===== config.mk =====
export PLATFORM = ihp-sg13g2
export DESIGN_NAME = bit_map_gen
export DESIGN_NICKNAME = d
export VERILOG_FILES = /design/src/rtl/bit_map_gen.sv
export SDC_FILE = /design/constraint.sdc
export NUM_CORES = 1
export LEC_CHECK = 0
export BUFFER_PORTS_ARGS = -buffer_cell sg13g2_buf_2
export CORE_AREA = 22 22 153 156
export CTS_CLUSTER_DIAMETER = 50
export DETAILED_ROUTE_END_ITERATION = 16
export DIE_AREA = 0 0 175 178
export SYNTH_ARGS = -nofsm -noshare
export SYNTH_HDL_FRONTEND = slang
export SYNTH_SLANG_ARGS = --single-unit
export TNS_END_PERCENT = 50

===== constraint.sdc =====
create_clock -name clk -period 4.8 [get_ports clk]
set_input_delay 0.72 -clock clk [delete_from_list [all_inputs] [get_ports clk]]
set_output_delay 0.72 -clock clk [all_outputs]
set_load 0.01 [all_outputs]

===== src/rtl/bit_map_gen.sv =====
// Bit-map renderer: draws DATA_W shadowed bits as grouped boxes
// using run-length column tracking driven by a pixel strobe.
module bit_map_gen #(
  parameter int DATA_W    = 16,
  parameter int GROUP     = 4,
  parameter int LEFT      = 55,
  parameter int BOX_W     = 34,
  parameter int BOX_GAP   = 5,
  parameter int GROUP_GAP = 29,
  parameter int ROW_TOP   = 0,
  parameter int ROW_H     = 480,
  parameter int CW        = 11
) (
  input  logic              clk,
  input  logic              reset,
  input  logic              pix_en,
  input  logic              line_start,
  input  logic              frame_start,
  input  logic [DATA_W-1:0] data,
  output logic              color,
  output logic              bc,
  output logic              hl
);

  localparam int BW = (DATA_W > 1) ? $clog2(DATA_W) : 1;

  typedef enum logic [2:0] {
    MARGIN, BOX, GAP, GGAP, DONE
  } state_t;

  localparam state_t START = (LEFT == 0) ? BOX : MARGIN;
  localparam logic [BW-1:0] TOP = BW'(DATA_W - 1);
  localparam logic [CW:0] L_END  = (CW+1)'(LEFT);
  localparam logic [CW:0] B_END  = (CW+1)'(BOX_W);
  localparam logic [CW:0] G_END  = (CW+1)'(BOX_GAP);
  localparam logic [CW:0] GG_END = (CW+1)'(GROUP_GAP);
  localparam logic [CW:0] ROW_LO = (CW+1)'(ROW_TOP);
  localparam logic [CW:0] ROW_HI = (CW+1)'(ROW_TOP + ROW_H);

  state_t state, state_nx, cur_state;
  logic [CW-1:0] run, run_nx, cur_run;
  logic [CW-1:0] row, row_cur;
  logic [CW:0] run_p1;
  logic [BW-1:0] bit_idx, bit_nx, cur_bit;
  logic [DATA_W-1:0] shadow, prev;
  logic in_rows;

  // Effective position of this pixel: line_start makes it column 0
  always_comb begin
    cur_state = state;
    cur_run   = run;
    cur_bit   = bit_idx;
    if (line_start) begin
      cur_state = START;
      cur_run   = '0;
      cur_bit   = TOP;
    end
  end

  // Row of this pixel and vertical window test
  always_comb begin
    row_cur = row;
    if (frame_start) begin
      row_cur = '0;
    end else if (line_start && (row != '1)) begin
      row_cur = row + 1'b1;
    end
    in_rows = ({1'b0, row_cur} >= ROW_LO) &&
              ({1'b0, row_cur} < ROW_HI);
  end

  // Run-length column FSM: next position after this pixel
  always_comb begin
    state_nx = cur_state;
    run_nx   = cur_run;
    bit_nx   = cur_bit;
    run_p1   = {1'b0, cur_run} + 1'b1;
    unique case (cur_state)
      MARGIN: begin
        if (run_p1 >= L_END) begin
          state_nx = BOX;
          run_nx   = '0;
        end else begin
          run_nx = cur_run + 1'b1;
        end
      end
      BOX: begin
        if (run_p1 >= B_END) begin
          run_nx = '0;
          if (cur_bit == '0) begin
            state_nx = DONE;
          end else begin
            bit_nx = cur_bit - 1'b1;
            if ((int'(cur_bit) % GROUP) == 0) begin
              state_nx = (GROUP_GAP == 0) ? BOX : GGAP;
            end else begin
              state_nx = (BOX_GAP == 0) ? BOX : GAP;
            end
          end
        end else begin
          run_nx = cur_run + 1'b1;
        end
      end
      GAP: begin
        if (run_p1 >= G_END) begin
          state_nx = BOX;
          run_nx   = '0;
        end else begin
          run_nx = cur_run + 1'b1;
        end
      end
      GGAP: begin
        if (run_p1 >= GG_END) begin
          state_nx = BOX;
          run_nx   = '0;
        end else begin
          run_nx = cur_run + 1'b1;
        end
      end
      DONE: begin
        state_nx = DONE;
      end
      default: begin
        state_nx = DONE;
      end
    endcase
  end

  // Position, row and frame-synchronous shadow registers
  always_ff @(posedge clk or posedge reset) begin
    if (reset) begin
      state   <= MARGIN;
      run     <= '0;
      bit_idx <= '0;
      row     <= '0;
      shadow  <= '0;
      prev    <= '0;
    end else begin
      row <= row_cur;
      if (frame_start) begin
        prev   <= shadow;
        shadow <= data;
      end
      if (pix_en) begin
        state   <= state_nx;
        run     <= run_nx;
        bit_idx <= bit_nx;
      end else if (line_start) begin
        state   <= START;
        run     <= '0;
        bit_idx <= TOP;
      end
    end
  end

  // Registered pixel outputs, one cycle after the strobed pixel
  always_ff @(posedge clk or posedge reset) begin
    if (reset) begin
      color <= 1'b1;
      bc    <= 1'b0;
      hl    <= 1'b0;
    end else if (pix_en) begin
      if ((cur_state == BOX) && in_rows) begin
        color <= shadow[cur_bit];
        bc    <= 1'b0;
        hl    <= shadow[cur_bit] ^ prev[cur_bit];
      end else begin
        color <= 1'b0;
        bc    <= 1'b1;
        hl    <= 1'b0;
      end
    end
  end

endmodule


==> impl_metrics.toml, run 1 <==
[clock_network]
cts_made_buffers = 17
htreeDepth = 4
cts_root_buf = "buf_4"
cts_setup_buffers = 0
clkLatencyLatePin_ns = 0.34
cts_max_path_buffers = 2
cts_resized = 0
hold_buffers = 0
cts_tree = "done"
cts.sinks = 64
clkSlewWorstSetupHoldPaths_ns = 0.03

[die]
start_util = 0.342
die_h_um = 178
pin_count = 24
core_area_mm2 = 0.0173
die_x_um = 175
nWellTaps = 0
die-area_mm2 = 0.0312
rows = 35

[synth]
yosys.area_share.simple = 0.180
yosys.area.top_type = "dfrbpq_1"
synth_seq_cells = 64
seq_area_frac_synth = 0.531
synth.top_cell.area_share = 0.531
syn_inst = 314
ys_types = 31
synth_comb_area_leader = "simple AND/OR/NAND/NOR gates"
syn_area_per_cell_um2 = 18.8
synth_xor_area_frac = 0.0197
synth_nets = 335
yosysWarnings = 1
synth.area.top_cells = "dfrbpq_1 (53%), mux2_1 (11%), nor2_1 (4.2%)"
synth_compound_area_frac = 0.101
synth_area_mm2 = 0.00591
synthMuxAreaShare = 0.133

[worst_setup_path]
cp.required_ns = 5.02
r2r-start = "bit_idx[0]"
crit_type = "primary input to flop"
worstSetupStartpointType = "primary input"
critical_path.max_fanout = 8
end_kind = "flop"
startpoint = "line_start"
worstPathArrival_ns = 1.93

[grt]
grt_pass1_wl_um = 15700
grt_use_total = 0.0445
grt_pass1_vias = 2498
overflow = 0
antenna_found_initial = 0
grt_max_degree = 17

[drt]
drc_errors = 0
detail-route-antenna-nets = 0
top_layer_used = "Metal4"
drt_wl_total_um = 9700
num_vias = 2352
drt-initial-drc-count = 109
dr_wl_metal4_um = 127
drt-metal2-wl_um = 5310
drtPass1Iterations = 4
wl_per_cell_um = 26.5
dr_wl_metal3_um = 4270
viasPerCell = 6.43

[outcome]
status = "finished, violations left"
violations = "fanout limit"

[timing]
timing.hold.ws_ns = 0.273
min_period_ns = 1.71
finalHoldViolations = 0
drv_slew = 0
rsz0062_at_grt = "no"
tightest_slew_ns = 0.377
slew_headroom = 0.850
drv_fanout = 1
tns_ns = 0
fmax_ghz = 0.585
finalSetupViolCount = 0
period_share = 0.356
skew_ns = 0.00886

[pwr]
ir_worst_vdd_mv = 1.91
leakage_nw = 706
cellPowerDensity_mw_per_mm2 = 188

[cells_and_area]
antenna_cells = 0
regArea_mm2 = 0.00314
drive_gt1_frac = 0.126
finish.utilization = 0.379
instances_no_fill = 366
fillers = 1073
multi_input_area_mm2 = 0.00256
nets = 389
area_growth_pct = 10.7

[placed_design]
gp_congestion = 0.493
dp_hpwl_um = 7320
place_inst = 349
port_buffers = 23

[min_path]
hold_path.startpoint = "run[10]"
hp-class = "flop to flop"

[run]
max-cap-violations = 0
path summary, 6_finish.rpt:
| kind | end | cells after the start | slack [ns] |
|---|---|---|---|
| min in group asynchronous | prev[5] | 2 | 0.68 |
| worst min register to register | run[10] | 1 | 0.27 |
| worst max-delay path | run[1] | 10 | 3.09 |
| worst min-delay path | run[10] | 1 | 0.27 |
| max in group asynchronous | color | 6 | 3.16 |
| worst max register to register | hl | 9 | 3.25 |
power breakdown:
part	total (mW)	internal, mW	switching, mW
Combinational	0.0659	0.0368	0.0290
Clock	0.397	0.251	0.146
Sequential	0.769	0.751	0.0173
per-stage QoR:
stage	power [mW]	setup slack, ns	cell area, µm²
CTS	1.24	3.11	6540
finish	1.23	3.09	6540
detailed placement	0.841	2.78	6150
global route	1.27	3.03	6540
global placement	0.839	2.84	6150
floorplan	0.819	2.75	5910
cells by family after synthesis:
| kind of cell | after synthesis |
|---|---|
| AOI/OAI and AO/OA | 61 |
| DFF | 64 |
| buffers and inverters | 25 |
| xor gates and xnor gates | 8 |
| and+or+nand+nor | 117 |
| muxes | 39 |
state kept, by name, summed over array words and instances, names as in the netlist:
register and cells:
run 11, bc 1, state 3, hl 1
bit_idx 4, prev 16, color 1, shadow 16
row 11
cells in the final DEF (no fill, tap or decap):
master and count:
and2_1 10, xor2_1 3, nand2b_1 11, buf_4 1, nand2_1 14, a22oi_1 10
dfrbpq_1 64, nor2b_1 3, nor3_1 6, or2_1 6, or2_2 2, mux4_1 4
nor2_1 34, inv_1 13, nand3_1 13, or3_1 2, buf_1 24, nand3b_1 2
or4_1 2, buf_8 16, a21o_1 7, xnor2_1 5, o21ai_1 23, nor3_2 3
mux2_1 35, nand4_1 2, nor4_2 1, and3_1 3, and4_1 1, buf_2 23
a21oi_1 21, nor4_1 2
cells in the mapped netlist (all sizes together):
master   n
nor2b    3
nor2    34
o21ai   23
mux2    35
a22oi   10
nand4    2
a21o     7
or2      8
inv     13
nand2b  11
a21oi   21
and2    10
or4      2
dfrbpq  64
xor2     3
nand3   13
or3      2
nor3     9
buf     12
nand3b   2
xnor2    5
nor4     3
mux4     4
nand2   14
and3     3
and4     1
metal layers:
| metal | track usage | up-vias |
|---|---|---|
| Metal1 | - | 1265 |
| Metal4 | 0.000595 | 0 |
| Metal3 | 0.0678 | 30 |
| Metal5 | 0 | - |
| Metal2 | 0.116 | 1057 |
worst max-delay path, stage by stage:
cell,delay [ns]
buf_2,0.06
buf_1,0.14
buf_1,0.18
nor2b_1,0.11
nand4_1,0.17
o21ai_1,0.13
a21oi_1,0.08
a21oi_1,0.16
a21oi_1,0.06
a21o_1,0.11
final cells by class:
| cell class | instances | share of cell area |
|---|---|---|
| flip-flops and latches | 64 | 0.479 |
| multi-input cells | 225 | 0.392 |
| clock buffers | 17 | 0.0599 |
| repair buffers | 47 | 0.0585 |
| inverters | 13 | 0.0108 |
Power figures use the tool's default switching activity.
==> run 2: changes to the inputs <==
Clock period 4.8 ns to 1.5 ns, I/O delays scaled along.
==> run 2 against run 1 <==
- the run still ends with fanout limit unresolved
- global-route usage about the same
- die area unchanged
- register-to-register slack lost 3.1 ns
- first-iteration DRC count up 24%
- count of clock-buffer cells in the layout unchanged
- combinational power increased to 3.2 times the previous value
- cell area up 1.1%
- hold slack got worse by 0.19 ns
==> impl_metrics.toml, run 2 (synthesized netlist as in run 1, its figures left out) <==
[outcome]
status = "finished, violations left"
violations = "fanout limit"

[clock_network]
cts_resized = 0
cts_setup_buffers = 0
cts_root_buf = "buf_4"
clkLatencyLatePin_ns = 0.33
cts_tree = "done"
hold_buffers = 0
cts_max_path_buffers = 2
cts.sinks = 64
cts_made_buffers = 17
htreeDepth = 4
clkSlewWorstSetupHoldPaths_ns = 0.03

[grt]
grt_pass1_wl_um = 15600
grt_use_total = 0.0446
overflow = 0
antenna_found_initial = 0
grt_pass1_vias = 2477
grt_max_degree = 17

[timing]
drv_fanout = 1
tns_ns = 0
min_period_ns = 1.34
skew_ns = 0.0120
finalHoldViolations = 0
finalSetupViolCount = 0
drv_slew = 0
fmax_ghz = 0.744
rsz0062_at_grt = "no"
slew_headroom = 0.898
tightest_slew_ns = 0.256
period_share = 0.896

[worst_setup_path]
worstPathArrival_ns = 1.55
cp.required_ns = 1.71
r2r-start = "bit_idx[0]"
crit_type = "flop to flop"
end_kind = "flop"
startpoint = "bit_idx[0]"
critical_path.max_fanout = 6
worstSetupStartpointType = "flop"

[drt]
drt-metal2-wl_um = 4920
viasPerCell = 6.42
dr_wl_metal3_um = 4340
drt-initial-drc-count = 135
dr_wl_metal4_um = 183
drtPass1Iterations = 4
drc_errors = 0
num_vias = 2401
drt_wl_total_um = 9450
detail-route-antenna-nets = 0
wl_per_cell_um = 25.3

[cells_and_area]
mostFrequentLayoutCells = "dfrbpq_1 (64), mux2_1 (35), nor2_1 (34)"
final_cell_area_mm2 = 0.00661
fillers = 1066
area_growth_pct = 11.9
top_regs = "prev (16), shadow (16)"
nets = 397
drive_gt1_frac = 0.142
final_common_cell = "dfrbpq_1"
antenna_cells = 0

[min_path]
hp-class = "primary input to flop"
hold_path.startpoint = "data[13]"

[die]
start_util = 0.342
nWellTaps = 0
die_h_um = 178
pin_count = 24
die_x_um = 175
core_area_mm2 = 0.0173
rows = 35
die-area_mm2 = 0.0312

[run]
max-cap-violations = 0

[placed_design]
gp_congestion = 0.500
dp_hpwl_um = 7270
port_buffers = 23
dpl-instance-area_mm2 = 0.00622

[pwr]
cellPowerDensity_mw_per_mm2 = 594
ir_worst_vdd_mv = 5.64
leakage_nw = 702
==> run 2: cell count changes in the layout (fill, tap and decap cells not counted), sizes merged <==
cell  before  now
buf       64   72
==> run 2: worst paths after layout <==
kind / to / slack (ns) / cells after the start
worst min-delay path: shadow[13] / 0.08 / 2
max in group asynchronous: bit_idx[0] / 0.89 / 4
worst max-delay path: hl / 0.16 / 8
min in group asynchronous: shadow[4] / 0.15 / 2
worst min register to register: run[10] / 0.27 / 1
worst max register to register: hl / 0.16 / 8
==> run 2: layout make-up <==
cell class,instances,area (µm²),area share
clock buffer,17,392,0.0593
inverter,13,72.6,0.0110
multi-input combinational,225,2560,0.387
sequential,64,3140,0.474
timing repair buffer,55,452,0.0683
==> run 2: worst max-delay path, cell delays in order (launching register included) <==
cell and delay, ns:
dfrbpq_1 0.27, buf_1 0.20, mux2_1 0.19, nor2_1 0.06, o21ai_1 0.07, a22oi_1 0.10, a21oi_1 0.10, xor2_1 0.12
a21o_1 0.12
==> run 2: stage by stage <==
stage | setup WS, ns | hold slack [ns] | total power, mW | instances | utilization
floorplan | 0.392 | 0.252 | 2.62 | 314 | -
global placement | 0.139 | 0.263 | 2.69 | 357 | 0.360
detailed placement | 0.137 | 0.265 | 2.70 | 357 | 0.360
CTS | 0.152 | 0.0682 | 3.96 | 374 | 0.383
global route | 0.0613 | 0.0505 | 4.06 | 374 | 0.383
finish | 0.156 | 0.0848 | 3.93 | 374 | 0.383
==> run 2: report_power, final <==
group	internal [mW]	switching, mW
combinational	0.122	0.0922
sequential	2.40	0.0558
clock	0.801	0.453
total	3.33	0.602
==> run 2: per-layer routing <==
layer   up-vias  share of wire  global-route usage
Metal5        -              0                   0
Metal4        0          0.019                   0
Metal3       33           0.46              0.0737
Metal2     1086           0.52               0.109
Metal1     1282              -                   -
==> run 3: changes to the inputs <==
Settings changed: ABC_AREA set to 1, CORE_AREA 22 22 153 156 to 22 22 155 158, DIE_AREA 0 0 175 178 to 0 0 177 180.
==> run 3 against run 2 <==
- the run still ends with fanout limit unresolved
- maximum frequency fell by 8.6%
- sequential share of layout area fell by 3.9 points
- worst setup slack got worse by 0.13 ns
- via count rose by 25%
- die area rose by 2.3%
- sequential power fell by 2%
- wire length rose by 15%
- area after synthesis rose by 3.1%
- cell area rose by 9.2%
- cell count rose by 40%
- synthesized cell count rose by 33%
- largest cell class unchanged
- largest power group unchanged
- highest routed layer unchanged
==> impl_metrics.toml, run 3 <==
[grt]
grt_use_total = 0.0471
grt_pass1_vias = 3001
grt_pass1_wl_um = 17400
grt_max_degree = 17
overflow = 0
antenna_found_initial = 0

[run]
max-cap-violations = 0

[clock_network]
cts_max_path_buffers = 2
clkLatencyLatePin_ns = 0.33
htreeDepth = 4
cts_tree = "done"
hold_buffers = 0
cts_root_buf = "buf_4"
cts_made_buffers = 17
cts.sinks = 64
clkSlewWorstSetupHoldPaths_ns = 0.03

[worst_setup_path]
worstPathArrival_ns = 1.67
cp.buffers_inverters = 4
critical_path.max_fanout = 4
path_cells = "nand3_1 -> nor3_2 -> buf_2 -> nand2_2 -> buf_1 -> nand2_2 -> nand2_2 -> nand2_2 -> nand2_2 -> buf_1 -> buf_1 -> nand3_1 -> a21oi_1 -> nor2b_1"
crit_family = "simple AND/OR/NAND/NOR gates"
crit_type = "flop to flop"
cp.required_ns = 1.69
end_kind = "flop"
max_stage_delay_ns = 0.19
cp_slowest_cell = "dfrbpq_2"
cpMostUsedCell = "nand2_2"
worstSetupStartpointType = "flop"

[die]
core_area_mm2 = 0.0175
nWellTaps = 0
die_x_um = 177
die-area_mm2 = 0.0319
rows = 35
pin_count = 24
die_h_um = 180
start_util = 0.348

[timing]
timing.hold.ws_ns = 0.0551
finalHoldViolations = 0
skew_ns = 0.00770
slew_headroom = 0.909
finalSetupViolCount = 0
rsz0062_at_grt = "yes"
drv_slew = 0
fmax_ghz = 0.680
min_period_ns = 1.47
period_share = 0.981
drv_fanout = 1
tightest_slew_ns = 0.229

[drt]
viasPerCell = 5.72
drt_wl_total_um = 10900
drtPass1Iterations = 4
drt-initial-drc-count = 102
drc_errors = 0
detail-route-antenna-nets = 0
num_vias = 3004
wl_per_cell_um = 20.7

[pwr]
ir_worst_vdd_mv = 5.95
leakage_nw = 674
cellPowerDensity_mw_per_mm2 = 542

[cells_and_area]
antenna_cells = 0
finish.utilization = 0.412
area_growth_pct = 18.5
top_regs = "prev (16), shadow (16)"
mostFrequentLayoutCells = "nand2_1 (83), buf_1 (67), dfrbpq_1 (62)"
drive_gt1_frac = 0.154
final_common_cell = "nand2_1"
nets = 548
instances_no_fill = 525

[synth]
synth_seq_cells = 64
seq_area_frac_synth = 0.515
syn_area_per_cell_um2 = 14.5
synth_area_mm2 = 0.00609
synth.top_cell.area_share = 0.515
synth_nets = 440
yosys.area.top_type = "dfrbpq_1"
yosysMostFrequentCell = "nand2_1"
syn_inst = 419
yosysWarnings = 1
synth.area.top_cells = "dfrbpq_1 (51%), nand2_1 (10%), o21ai_1 (6.1%)"
ys_types = 29
synthTopCellsByCount = "nand2_1 (86), dfrbpq_1 (64), inv_1 (56), o21ai_1 (41), nor2_1 (38)"
synthFlopType = "dfrbpq_1"

[outcome]
status = "finished, violations left"
violations = "fanout limit"

[placed_design]
port_buffers = 23
dp_hpwl_um = 8440
place_inst = 496
gp_congestion = 0.498

[min_path]
hp-class = "primary input to flop"
[run 3: cell types whose count changed after synthesis, sizes merged, moves of 8 or more]
| cell | delta |
|---|---|
| a21oi | +10 |
| nor2 | +12 |
| inv | +45 |
| nand2 | +78 |
| or2 | -8 |
| mux2 | -27 |
| a22oi | -9 |
| o21ai | +18 |
| nand3 | +21 |
[run 3: power by group]
part | switching [mW] | total, mW | internal, mW
clock | 0.455 | 1.26 | 0.802
combinational | 0.137 | 0.229 | 0.0917
sequential | 0.0343 | 2.42 | 2.39
total | 0.626 | 3.91 | 3.28
[run 3: area by class of cell]
cell class	count	area (µm²)
clock buffer	17	392
fill	1113	10300
inverter	58	325
multi-input combinational	286	2580
sequential	64	3140
timing repair buffer	100	786
[run 3: metal layers]
| metal | vias to the layer above | GRT usage | wire [µm] |
|---|---|---|---|
| Metal1 | 1615 | - | - |
| Metal2 | 1339 | 0.119 | 5950 |
| Metal3 | 50 | 0.0742 | 4560 |
| Metal4 | 0 | 0 | 346 |
| Metal5 | - | 0 | 0 |
[run 3: logic make-up (layout without fill, tap and decap cells)]
| group | Yosys count | after routing | share of synthesized area |
|---|---|---|---|
| xor gates and xnor gates | 4 | 4 | 0.00953 |
| buffers and inverters | 69 | 175 | 0.0691 |
| and+or+nand+nor | 197 | 197 | 0.265 |
| DFF | 64 | 64 | 0.515 |
| muxes | 8 | 8 | 0.0238 |
| AOI/OAI and AO/OA | 77 | 77 | 0.118 |
[run 3: metrics by stage]
step	setup TNS, ns	instance area (µm²)	setup slack (ns)	power, mW
after floorplan	0	6090	0.221	2.58
after global placement	-0.0288	6690	-0.0138	2.66
after detailed placement	-0.171	6690	-0.0506	2.67
after CTS	0	7080	0.0581	3.94
after global routing	-0.871	7220	-0.109	4.04
final	0	7220	0.0284	3.91
[run 3: worst paths after layout]
path                           start         end  slack (ns)  depth (start not counted)
max                           run[1]  bit_idx[1]        0.03                         14
max in group asynchronous      reset     prev[1]        0.88                          4
max reg2reg                   run[1]  bit_idx[1]        0.03                         14
min reg2reg                shadow[0]     prev[0]        0.28                          2
min                          data[7]   shadow[7]        0.06                          3
min in group asynchronous      reset     row[10]        0.15                          2
[run 3: worst register-to-register path, delay by kind of cell (launching register included)]
family,cells,stage delay (ns)
simple gates,9,0.74
buf+inv,4,0.35
compound gates,1,0.07
flops,1,0.19
[run 3: what timing repair did]
| action | 4_1_cts | 5_1_grt |
|---|---|---|
| setup endpoints to repair | 0 | 14 |
| setup buffers | 0 | 13 |
| gates resized for setup | 0 | 14 |
